<file path="config.mk">
export PLATFORM = ihp-sg13g2
export DESIGN_NAME = gpio_input_debouncer
export DESIGN_NICKNAME = d
export VERILOG_FILES = /design/src/rtl/gpio_input_debouncer_pkg.sv /design/src/rtl/gpio_debounce_bit.sv /design/src/rtl/gpio_input_debouncer.sv
export SDC_FILE = /design/constraint.sdc
export NUM_CORES = 1
export LEC_CHECK = 0
export BUFFER_PORTS_ARGS = -buffer_cell sg13g2_buf_2
export CORE_MARGIN = 30
export CORE_UTILIZATION = 40
export DETAILED_ROUTE_END_ITERATION = 8
export PLACE_DENSITY = 0.69
export SETUP_SLACK_MARGIN = 0.15
export SKIP_LAST_GASP = 1
export SYNTH_ARGS = -nofsm -noshare
export SYNTH_HDL_FRONTEND = slang
export SYNTH_SLANG_ARGS = --single-unit
</file>
<file path="constraint.sdc">
create_clock -name io_clock -period 1.2 [get_ports io_clock]
set_input_delay 0.24 -clock io_clock [delete_from_list [all_inputs] [get_ports io_clock]]
set_output_delay 0.24 -clock io_clock [all_outputs]
set_load 0.01 [all_outputs]
</file>
<file path="src/rtl/gpio_input_debouncer_pkg.sv">
`default_nettype none
// ============================================================================
// Module   : gpio_input_debouncer_pkg
// Brief    : Width helpers shared by the GPIO input debouncer and its bit cell.
// Revision : 1.0 - initial release
// ============================================================================
package gpio_input_debouncer_pkg;

    // Prescaler counts 0..n-1; a single-cycle period still needs one bit.
    function automatic int presc_width(input int n);
        return (n > 1) ? $clog2(n) : 1;
    endfunction

    function automatic int cnt_width(input int stable_ticks);
        return $clog2(stable_ticks + 1);
    endfunction

endpackage : gpio_input_debouncer_pkg
`default_nettype wire

</file>
<file path="src/rtl/gpio_debounce_bit.sv">
`default_nettype none
// ============================================================================
// Module   : gpio_debounce_bit
// Brief    : One-pin stability counter with debounced output and edge strobes.
// Revision : 1.0 - initial release
// ============================================================================
module gpio_debounce_bit
    import gpio_input_debouncer_pkg::*;
#(
    parameter int   STABLE_TICKS = 8,
    parameter logic RESET_VALUE  = 1'b0
) (
    input  logic clk_i,
    input  logic rst_ni,
    input  logic enable_i,
    input  logic tick_i,
    input  logic sync_i,
    output logic out_o,
    output logic rise_o,
    output logic fall_o
);

    localparam int            CW       = cnt_width(STABLE_TICKS);
    localparam logic [CW-1:0] CNT_LAST = CW'(STABLE_TICKS - 1);

    logic [CW-1:0] cnt_q, cnt_d;
    logic          out_q, out_d;
    logic          rise_q, fall_q;

    always_comb begin
        cnt_d = cnt_q;
        out_d = out_q;
        if (!enable_i) begin
            cnt_d = '0;
            out_d = sync_i;
        end else if (tick_i) begin
            if (sync_i == out_q) begin
                cnt_d = '0;
            end else if (cnt_q == CNT_LAST) begin
                out_d = ~out_q;
                cnt_d = '0;
            end else begin
                cnt_d = cnt_q + CW'(1);
            end
        end
    end

    // Strobes derive from out_d so they appear in the same cycle as the new level.
    always_ff @(posedge clk_i) begin
        if (!rst_ni) begin
            cnt_q  <= '0;
            out_q  <= RESET_VALUE;
            rise_q <= 1'b0;
            fall_q <= 1'b0;
        end else begin
            cnt_q  <= cnt_d;
            out_q  <= out_d;
            rise_q <= out_d & ~out_q;
            fall_q <= ~out_d & out_q;
        end
    end

    assign out_o  = out_q;
    assign rise_o = rise_q;
    assign fall_o = fall_q;

endmodule : gpio_debounce_bit
`default_nettype wire

</file>
<file path="src/rtl/gpio_input_debouncer.sv">
`default_nettype none
// ============================================================================
// Module   : gpio_input_debouncer
// Brief    : Per-bank pad synchroniser, tick prescaler and per-pin debouncers.
// Revision : 1.0 - initial release
// ============================================================================
module gpio_input_debouncer
    import gpio_input_debouncer_pkg::*;
#(
    parameter int               WIDTH        = 5,
    parameter int               PRESCALE     = 100000,
    parameter int               STABLE_TICKS = 8,
    parameter logic [WIDTH-1:0] RESET_VALUE  = {WIDTH{1'b0}}
) (
    input  logic             io_clock,
    input  logic             io_reset_n,
    input  logic             io_enable,
    input  logic [WIDTH-1:0] io_pins_in,
    output logic [WIDTH-1:0] io_pins_out,
    output logic [WIDTH-1:0] io_rise,
    output logic [WIDTH-1:0] io_fall
);

    localparam int            PW        = presc_width(PRESCALE);
    localparam logic [PW-1:0] PRESC_MAX = PW'(PRESCALE - 1);

    logic [WIDTH-1:0] sync0_q, sync1_q;
    logic [PW-1:0]    presc_q, presc_d;
    logic             tick;

    always_ff @(posedge io_clock) begin
        if (!io_reset_n) begin
            sync0_q <= RESET_VALUE;
            sync1_q <= RESET_VALUE;
        end else begin
            sync0_q <= io_pins_in;
            sync1_q <= sync0_q;
        end
    end

    // Held at zero in bypass so re-enabling begins a full prescale period.
    assign tick = io_enable && (presc_q == PRESC_MAX);

    always_comb begin
        presc_d = presc_q;
        if (!io_enable || tick) begin
            presc_d = '0;
        end else begin
            presc_d = presc_q + PW'(1);
        end
    end

    always_ff @(posedge io_clock) begin
        if (!io_reset_n) begin
            presc_q <= '0;
        end else begin
            presc_q <= presc_d;
        end
    end

    for (genvar i = 0; i < WIDTH; i++) begin : g_pin
        gpio_debounce_bit #(
            .STABLE_TICKS (STABLE_TICKS),
            .RESET_VALUE  (RESET_VALUE[i])
        ) u_bit (
            .clk_i    (io_clock),
            .rst_ni   (io_reset_n),
            .enable_i (io_enable),
            .tick_i   (tick),
            .sync_i   (sync1_q[i]),
            .out_o    (io_pins_out[i]),
            .rise_o   (io_rise[i]),
            .fall_o   (io_fall[i])
        );
    end

endmodule : gpio_input_debouncer
`default_nettype wire

</file>
* Yosys cells after proc, flatten, opt, wreduce, memory -nomap -nowiden
Cells that the tools add are included.
Storage, ports and cells: word-level logic and storage cells 96, register bits 62, input port bits 8, output and inout port bits 15
Operators by class: equality and inequality tests 11, add/subtract/negate cells 6, muxes and demuxes 30, bitwise gates (word level) 21, reductions and logical operators 5
Operators with widths (count):
- $mux 4 | 10
- $add 4x1->4 const B | 5
- $eq 4x3->1 const B | 5
- $mux 1 | 20
- $add 17x1->17 const B | 1
- $eq 17x17->1 const B | 1
- $not 1->1 | 11
- $and 1x1->1 | 10
- $eq 1x1->1 | 5
- $reduce_and 2->1 | 1
- $reduce_or 2->1 | 1
- $logic_and 1x1->1 | 1
- $logic_not 1->1 | 1
- $logic_or 1x1->1 | 1

* Longest topological paths before layout
Gate-level depths: netlist (run 1).
depth in word-level cells 7, gate-level depth with buffers 7, depth with buffers taken out 5

* Modules after synthesis
Synthesis (run 1) repeated with hierarchy kept, for this count alone.
Unflattened totals: cell total of the unflattened synthesis 273, area total of the unflattened synthesis 5218.2 um^2
By module, submodules not included:
- gpio_debounce_bit | cells each 33, seq. area each 342.9 um^2, area each 607.8 um^2, instances 5
- gpio_input_debouncer | cells each 108, seq. area each 1322.7 um^2, area each 2179.1 um^2, instances 1

* Least setup slack after synthesis (run 1)
OpenSTA, ideal clock, no wires.
kind flip-flop to flip-flop, from register presc_q[0], to register g_pin[0].u_bit.out_q, data arrival time 1060 ps, cell stages (with the launch flop) 6, library setup time 118 ps, clock period less this slack 1178 ps, path slack 22 ps, data required time 1082 ps, buffers on the path 0, cell sequence dfrbpq_1 and4_1 nand4_1 nor2_2 a21oi_2 mux2_1
Between the ends: cells in the longest elaborated chain, start to end 4
RTL lines:
- start, declared | line gpio_input_debouncer.sv:28 | logic [PW-1:0] presc_q, presc_d;
- start signal, assigned | line gpio_input_debouncer.sv:57 | presc_q <= presc_d;
- $eq 17x17->1 | line gpio_input_debouncer.sv:42 | assign tick = io_enable && (presc_q == PRESC_MAX);
- $logic_and 1x1->1 | line gpio_input_debouncer.sv:42
- $mux 1 | line gpio_debounce_bit.sv:36 | end else if (tick_i) begin
- $mux 1 | line gpio_debounce_bit.sv:33 | if (!enable_i) begin
- end signal, assigned | line gpio_debounce_bit.sv:57 | out_q <= out_d;
- end, declared | line gpio_debounce_bit.sv:27 | logic out_q, out_d;
No other way between the ends. A chain may end at the register's enable or synchronous reset.

* Worst setup path after layout (run 1)
from register presc_q[0], to register g_pin[0].u_bit.cnt_q[0]
Between the ends: cells in the longest elaborated chain, start to end 2
RTL lines:
- $eq 17x17->1 | line gpio_input_debouncer.sv:42
- $logic_and 1x1->1 | line gpio_input_debouncer.sv:42
- end signal, assigned | line gpio_debounce_bit.sv:56 | cnt_q <= cnt_d;
- end, declared | line gpio_debounce_bit.sv:26 | logic [CW-1:0] cnt_q, cnt_d;
No other way between the ends.

==> results of run 1 <==
Yosys cell counts:
library cell	count	area (um2)
sg13g2_dfrbpq_1	62	3040
sg13g2_nand3b_1	10	127
sg13g2_nor4_2	1	21.8
sg13g2_inv_1	12	65.3
sg13g2_tiehi	1	7.26
sg13g2_nor3_1	6	54.4
sg13g2_buf_2	2	18.1
sg13g2_nand2_1	27	196
sg13g2_nand2b_1	1	9.07
sg13g2_nor2_2	1	10.9
sg13g2_nor2_1	40	290
sg13g2_nor2b_1	8	72.6
sg13g2_and2_1	27	245
sg13g2_or2_1	1	9.07
sg13g2_xnor2_1	5	72.6
sg13g2_mux2_1	10	181
sg13g2_nand3_1	9	81.6
sg13g2_nor4_1	10	109
sg13g2_a21oi_2	5	72.6
sg13g2_and4_1	1	14.5
sg13g2_nand4_1	6	65.3
sg13g2_o21ai_1	10	90.7
sg13g2_a21oi_1	15	136
sg13g2_buf_1	23	167
sg13g2_xor2_1	16	232
per-layer routing:
layer	share of wire, %	vias up
Metal1	-	1263
Metal2	62	937
Metal3	35	46
Metal4	2.2	0
Metal5	0	-
cells by family after synthesis:
logic type      after synthesis  synth area share, %
flops                        62                 56.4
compound gates               30                 5.56
other cells                   1                0.135
xor+xnor                     21                 5.66
buf+inv                      37                 4.65
mux                          10                 3.37
simple gates                148                 24.3
layout make-up:
| type | instances | area (um2) | area share [%] |
|---|---|---|---|
| Clock buffer | 30 | 486 | 6.78 |
| Clock inverter | 2 | 10.9 | 0.152 |
| Inverter | 12 | 65.3 | 0.911 |
| Multi-Input combinational cell | 209 | 2360 | 32.9 |
| Sequential cell | 62 | 3060 | 42.6 |
| Tie cell | 62 | 450 | 6.28 |
| Timing Repair Buffer | 70 | 740 | 10.3 |
power by group:
group / switching, mW / internal (mW)
Combinational: 0.0812 / 0.0535
Clock: 0.606 / 1.13
Sequential: 0.0101 / 2.83
worst max-delay path: stages (launching register included):
cell and delay [ns]:
sg13g2_dfrbpq_2 0.19, sg13g2_and4_1 0.17, sg13g2_nand4_1 0.10, sg13g2_buf_4 0.11, sg13g2_nor2_2 0.10, sg13g2_buf_8 0.11, sg13g2_mux2_1 0.18, sg13g2_nor2_2 0.06
flip-flops by register name (all words and copies together), names as in the netlist:
signal,count
g_pin.u_bit.rise_o,5
sync0_q,5
g_pin.u_bit.out_o,5
sync1_q,5
g_pin.u_bit.cnt_q,20
presc_q,17
g_pin.u_bit.fall_o,5
per-stage QoR:
| step | worst slack, ns | power [mW] | std cells |
|---|---|---|---|
| floorplan | 0.0563 | 2.94 | 370 |
| global placement | 0.0406 | 2.98 | 393 |
| detailed placement | -0.0465 | 2.98 | 393 |
| CTS | 0.0812 | 4.74 | 441 |
| global route | -0.00671 | 4.86 | 447 |
| finish | 0.0544 | 4.71 | 447 |
path summary, 6_finish.rpt:
check             slack, ns                   from                                    to  depth (start not counted)
setup reg to reg       0.05  presc_q[0]$_SDFF_PP0_  g_pin[0].u_bit.cnt_q[0]$_SDFFE_PN0P_                          7
hold reg to reg        0.27  sync0_q[0]$_SDFF_PN0_                 sync1_q[0]$_SDFF_PN0_                          1
hold / removal         0.06          io_pins_in[2]                 sync0_q[2]$_SDFF_PN0_                          2
setup / recovery       0.05  presc_q[0]$_SDFF_PP0_  g_pin[0].u_bit.cnt_q[0]$_SDFFE_PN0P_                          7
timing repair:
| action | in CTS | in global routing |
|---|---|---|
| setup buffers | 16 | 6 |
| hold buffers | 0 | 0 |
| setup endpoints to repair | 50 | 50 |
| resized for setup | 42 | 22 |
| pin swaps | 21 | 20 |
==> results by group, run 1 <==
Detailed routing
  – Routed wire length on Metal3: 3.05 mm
  – Routed vias/inst: 5.02
  – Final wirelength: 8.59 mm
  – Total routed wire length on the Metal2 layer: 5.35 mm
  – Number of detailed-routing iterations run before antenna repair: 4
  – Total via count in the routed design: 2246
  – Metal4 Wirelength: 193 um
  – Average wire per standard cell: 19.2 um
  – Number of nets with antenna violations after routing: 0
  – Starting DRT DRC Count: 86
  – # DRC: 0

Floorplan
  – Die span in x: 176 um
  – Ports: 23
  – Floorplan die area: 31000 um2
  – Tap Cells: 0
  – FP Rows: 30
  – Initial cell density of the core: 41.1%
  – Vert. Die Dim: 176 um
  – Core Area: 13100 um2

Logic synthesis
  – Portion of the post-synthesis area used by sequential elements: 56.4%
  – Syn_area_per_cell: 17.4 um2
  – Post-synthesis cell area: 5390 um2
  – Synthesized flop and latch total: 62
  – Synthesized instance count: 309
  – Yosys warns: 1
  – Number of distinct library cells after synthesis: 25

Min path
  – Min-delay worst type: primary input to flip-flop

Run status
  – Failing checks: max-fanout violations
  – Status: complete, but fails checks

Finish
  – Number of filler instances in the final layout: 712
  – Most common library cell in the layout ignoring fill and taps: sg13g2_tiehi
  – Share of cells above drive strength 1: 28.2%
  – Commonest cells after routing, fill and taps aside: sg13g2_tiehi (62), sg13g2_dfrbpq_1 (51), sg13g2_buf_1 (40)
  – Summed area of non-filler cells in the final layout: 7170 um2
  – Final core area utilization: 54.6%
  – Final nets: 442
  – Area growth from synthesis to final layout: 33.1%
  – Final antenna diode count: 0

CTS
  – Worst-Skew Late Latency: 0.33 ns
  – Clock root buffer master: sg13g2_buf_4
  – Num CTS Buffers: 17
  – Post-CTS clock slew at the launch and capture registers of the worst setup and hold paths: 0.03 ns
  – CTS tree: done
  – CTS H-tree lvls: 4
  – Num Clock Sinks: 62
  – Worst-case clock buffer depth: 2

Global route
  – Number of global-route vias before repair: 2244
  – GRT Resource Usage Total: 3.99%
  – GR Util Metal3: 5.33%
  – Pin count of the biggest net entering global routing: 17
  – Antenna violations before repair: 0
  – Global routing usage on Metal2: 11.3%
  – First-pass GRT wire length: 13.9 mm
  – Routing usage on Metal4: 0%
  – Gr ovfl total: 0
  – Busiest metal layer after global routing: Metal2

Power
  – Worst ir drop on vdd: 10.7 mV
  – Power density cells: 656 nW/um2
  – LEAKAGE: 413 nW

Placement
  – Placement-stage cell area: 6140 um2
  – # port buffers: 22
  – Placer congestion estimate: 0.471
  – Detailed-placement wirelength estimate: 5.91 mm

Job
  – Max Cap Viol: 0

STA
  – Worst clock skew: 0.00669 ns
  – Setup-violating endpoint count in the final report: 0
  – Max-slew headroom at the worst pin: 89.9%
  – Tightest Pin Transition: 0.252 ns
  – Post-route worst hold slack: 0.0589 ns
  – Unrepaired setup endpoints after global routing: true
  – Number of hold-slack violations in the final timing report: 0
  – Post-route clock period utilization: 95.5%
  – Max-slew violations: 0
  – Upper clock frequency limit: 0.873 GHz
  – Max-fanout violation count: 1
  – Tmin final: 1.15 ns
  – Summed negative setup slack over all endpoints: 0 ns

Critical path
  – Max FO, Critical Path: 6
  – Required time reported for the critical path endpoint: 1.40 ns
  – Critical path class: flip-flop to flip-flop
  – Worst path arrival time: 1.35 ns
  – Crit path launch type: flip-flop
  – Endpoint kind of the worst setup timing path: flip-flop
Power figures use the tool's default switching activity.
==> run 2: changes to the inputs <==
--- a/config.mk
+++ b/config.mk
@@ -6,10 +6,12 @@
 export NUM_CORES = 1
 export LEC_CHECK = 0
 export BUFFER_PORTS_ARGS = -buffer_cell sg13g2_buf_2
+export CELL_PAD_IN_SITES_DETAIL_PLACEMENT = 0
+export CELL_PAD_IN_SITES_GLOBAL_PLACEMENT = 2
 export CORE_MARGIN = 30
 export CORE_UTILIZATION = 40
 export DETAILED_ROUTE_END_ITERATION = 8
-export PLACE_DENSITY = 0.69
+export PLACE_DENSITY = 0.88
 export SETUP_SLACK_MARGIN = 0.15
 export SKIP_LAST_GASP = 1
 export SYNTH_ARGS = -nofsm -noshare
==> constraint.sdc (replaced) <==
create_clock -name io_clock -period 1.45 [get_ports io_clock]
set_input_delay 0.29 -clock io_clock [delete_from_list [all_inputs] [get_ports io_clock]]
set_output_delay 0.29 -clock io_clock [all_outputs]
set_load 0.01 [all_outputs]
==> run 2 against run 1 <==
Compared with the run above: the flow still finishes with violations (max-fanout violations); core utilization shrank 5.3 points; register-to-register slack improved by 0.18 ns; flip-flop and latch count is the same; worst setup slack better by 0.18 ns; combinational power decreased by 33%; highest routed layer unchanged; clock skew fell by 0.0012 ns; via count shrank 7.7%; non-clock buffer count down 26; critical path type unchanged; maximum frequency shrank 5.7%; hold slack better by 0.052 ns; routed wire length fell by 11%.
==> results by group, run 2 (same netlist as run 1, synthesis figures left out) <==
Run status
  – Status: complete, but fails checks
  – Failing checks: max-fanout violations

STA
  – Unrepaired setup endpoints after global routing: true
  – Max-slew violations: 0 (unchanged)
  – Tightest Pin Transition: 0.259 ns (+0.00691 ns)
  – Number of hold-slack violations in the final timing report: 0 (unchanged)
  – Post-route worst hold slack: 0.110 ns (+0.0516 ns)
  – Tmin final: 1.21 ns (+0.0694 ns)
  – Summed negative setup slack over all endpoints: 0 ns (unchanged)
  – Upper clock frequency limit: 0.823 GHz (-5.7%)
  – Worst clock skew: 0.00545 ns (-0.00124 ns)
  – Max-slew headroom at the worst pin: 89.7% (-0.28 points)
  – Setup-violating endpoint count in the final report: 0 (unchanged)
  – Max-fanout violation count: 1 (unchanged)
  – Post-route clock period utilization: 83.8% (-12 points)

Floorplan
  – Initial cell density of the core: 41.1% (unchanged)
  – Ports: 23 (unchanged)
  – Core Area: 13100 um2 (unchanged)
  – Die span in x: 176 um (unchanged)
  – FP Rows: 30 (unchanged)
  – Vert. Die Dim: 176 um (unchanged)
  – Floorplan die area: 31000 um2 (unchanged)
  – Tap Cells: 0 (unchanged)

Power
  – Worst ir drop on vdd: 7.14 mV (-33%)
  – LEAKAGE: 441 nW (+6.7%)
  – Power density cells: 580 nW/um2 (-12%)

CTS
  – Num CTS Buffers: 17 (unchanged)
  – Hold-fix buffer count after cts: 0 (unchanged)
  – Worst-case clock buffer depth: 2 (unchanged)
  – CTS tree: done
  – Clock root buffer master: sg13g2_buf_4
  – CTS H-tree lvls: 4 (unchanged)
  – Post-CTS clock slew at the launch and capture registers of the worst setup and hold paths: 0.03 ns (about the same)
  – Worst-Skew Late Latency: 0.33 ns (about the same)
  – Num Clock Sinks: 62 (unchanged)

Global route
  – Antenna violations before repair: 0 (unchanged)
  – Pin count of the biggest net entering global routing: 17 (unchanged)
  – Number of global-route vias before repair: 2139 (-4.7%)
  – GRT Resource Usage Total: 3.65% (-0.34 points)
  – First-pass GRT wire length: 12.6 mm (-9.9%)
  – Gr ovfl total: 0 (unchanged)

Critical path
  – Capture instance of the worst register-to-register path: g_pin[4].u_bit.cnt_q[2]$_SDFFE_PN0P_
  – Setup slack on the worst flop-to-flop path: 0.24 ns (+0.18 ns)
  – Worst path arrival time: 1.41 ns (+0.06 ns)
  – Endpoint kind of the worst setup timing path: flip-flop
  – Number of cells on the worst reg-to-reg path: 7 (unchanged)
  – Required time reported for the critical path endpoint: 1.65 ns (+0.25 ns)
  – Crit path launch type: flip-flop
  – Critical path class: flip-flop to flip-flop
  – Max FO, Critical Path: 4 (-2)
  – Launching point of the worst reg2reg path: presc_q[7]$_SDFF_PP0_

Min path
  – Worst hold path depth: 2 (unchanged)
  – Worst Min Path Start: io_pins_in[0]
  – Sink of the worst hold path: sync0_q[0]$_SDFF_PN0_
  – Min-delay worst type: primary input to flip-flop

Finish
  – Number of filler instances in the final layout: 772 (+8.4%)
  – Final antenna diode count: 0 (unchanged)
  – Top register by number of flip-flops: g_pin.u_bit.cnt_q
  – Most common library cell in the layout ignoring fill and taps: sg13g2_tiehi
  – Share of cells above drive strength 1: 14.2% (-14 points)
  – Number of flip-flops in the largest register: 20 (unchanged)
  – Leading registers by flop count: g_pin.u_bit.cnt_q: 20 flops, presc_q: 17 flops
  – Area of the multi-input gates: 2110 um2 (-10%)
  – Final nets: 416 (-5.9%)
  – Total area of sequential cells: 3040 um2 (-0.59%)
  – Commonest cells after routing, fill and taps aside: sg13g2_tiehi (62), sg13g2_dfrbpq_1 (61), sg13g2_nor2_1 (40)
  – Area growth from synthesis to final layout: 20.1%

Detailed routing
  – Number of nets with antenna violations after routing: 0 (unchanged)
  – # DRC: 0 (unchanged)
  – Average wire per standard cell: 18.8 um (-2.0%)
  – Final wirelength: 7.68 mm (-11%)
  – Routed vias/inst: 5.08 (+1.2%)
  – Total via count in the routed design: 2074 (-7.7%)
  – Starting DRT DRC Count: 36 (-58%)
  – Number of detailed-routing iterations run before antenna repair: 4 (unchanged)

Placement
  – # port buffers: 22 (unchanged)
  – Detailed-placement wirelength estimate: 5.70 mm (-3.5%)
  – Placer congestion estimate: 0.478 (+1.4%)

Job
  – Max Cap Viol: 0 (unchanged)
run 2: cell count changes in the layout (fill, tap and decap cells not counted), moves of 6 or more:
cell	previous run	this run
sg13g2_nor2_1	15	40
sg13g2_buf_1	40	14
sg13g2_buf_8	23	17
sg13g2_dfrbpq_1	51	61
sg13g2_nor2_2	26	1
sg13g2_nor4_1	0	9
sg13g2_dfrbpq_2	11	1
sg13g2_nor4_2	11	2
run 2: final cells by class:
cell class              instances  share of cell area, %
clock inverters                 2                  0.168
multi-input cells             209                   32.7
flip-flops and latches         62                   47.0
inverters                      12                   1.01
repair buffers                 44                   6.17
tie cells                      62                   6.96
clock buffers                  17                   6.06
run 2: metrics by stage:
| stage | setup slack [ns] | power, mW | instances | util, % | cell area [um2] |
|---|---|---|---|---|---|
| final | 0.235 | 3.75 | 408 | 49.3 | 6470 |
| after global routing | 0.144 | 3.87 | 408 | 49.3 | 6470 |
| after CTS | 0.176 | 3.79 | 406 | 48.9 | 6420 |
| after detailed placement | 0.0826 | 2.46 | 385 | 45.7 | 6000 |
| after global placement | 0.179 | 2.46 | 385 | 45.7 | 6000 |
| after floorplan | 0.272 | 2.43 | 370 | - | 5830 |
run 2: layer usage:
layer | GRT usage, % | wire length (um) | vias up
Metal1 | - | - | 1192
Metal2 | 9.06 | 4290 | 865
Metal3 | 5.88 | 3340 | 17
Metal4 | 0.0144 | 48 | 0
Metal5 | 0 | 0 | -
run 2: where the power goes:
group / switching [mW] / internal [mW]
clock: 0.478 / 0.833
sequential: 0.00916 / 2.34
combinational: 0.0566 / 0.0341
run 2: how the worst max path moves through the flow:
stage | from | end | slack, ns | depth (start not counted)
floorplan | presc_q[0]$_SDFF_PP0_ | g_pin[0].u_bit.out_o$_SDFF_PN0_ | 0.27 | 5
global placement | presc_q[0]$_SDFF_PP0_ | presc_q[8]$_SDFF_PP0_ | 0.18 | 6
detailed placement | presc_q[0]$_SDFF_PP0_ | presc_q[15]$_SDFF_PP0_ | 0.08 | 6
CTS | presc_q[0]$_SDFF_PP0_ | presc_q[15]$_SDFF_PP0_ | 0.18 | 7
global route | presc_q[8]$_SDFF_PP0_ | g_pin[2].u_bit.cnt_q[1]$_SDFFE_PN0P_ | 0.14 | 7
finish | presc_q[7]$_SDFF_PP0_ | g_pin[4].u_bit.cnt_q[2]$_SDFFE_PN0P_ | 0.24 | 7
run 2: critical path: stages (launching register included):
cell and delay, ns:
sg13g2_dfrbpq_2 0.20, sg13g2_nor2b_1 0.11, sg13g2_nand4_1 0.20, sg13g2_buf_2 0.14, sg13g2_buf_1 0.11, sg13g2_nor4_2 0.15
sg13g2_o21ai_1 0.08, sg13g2_a21oi_1 0.09
run 2: what timing repair did:
action | in CTS | in global routing
hold endpoints to repair | 0 | 0
setup buffers | 2 | 2
setup endpoints to repair | 25 | 30
resized for setup | 0 | 8
pin swaps | 2 | 3
gates cloned | 0 | 0
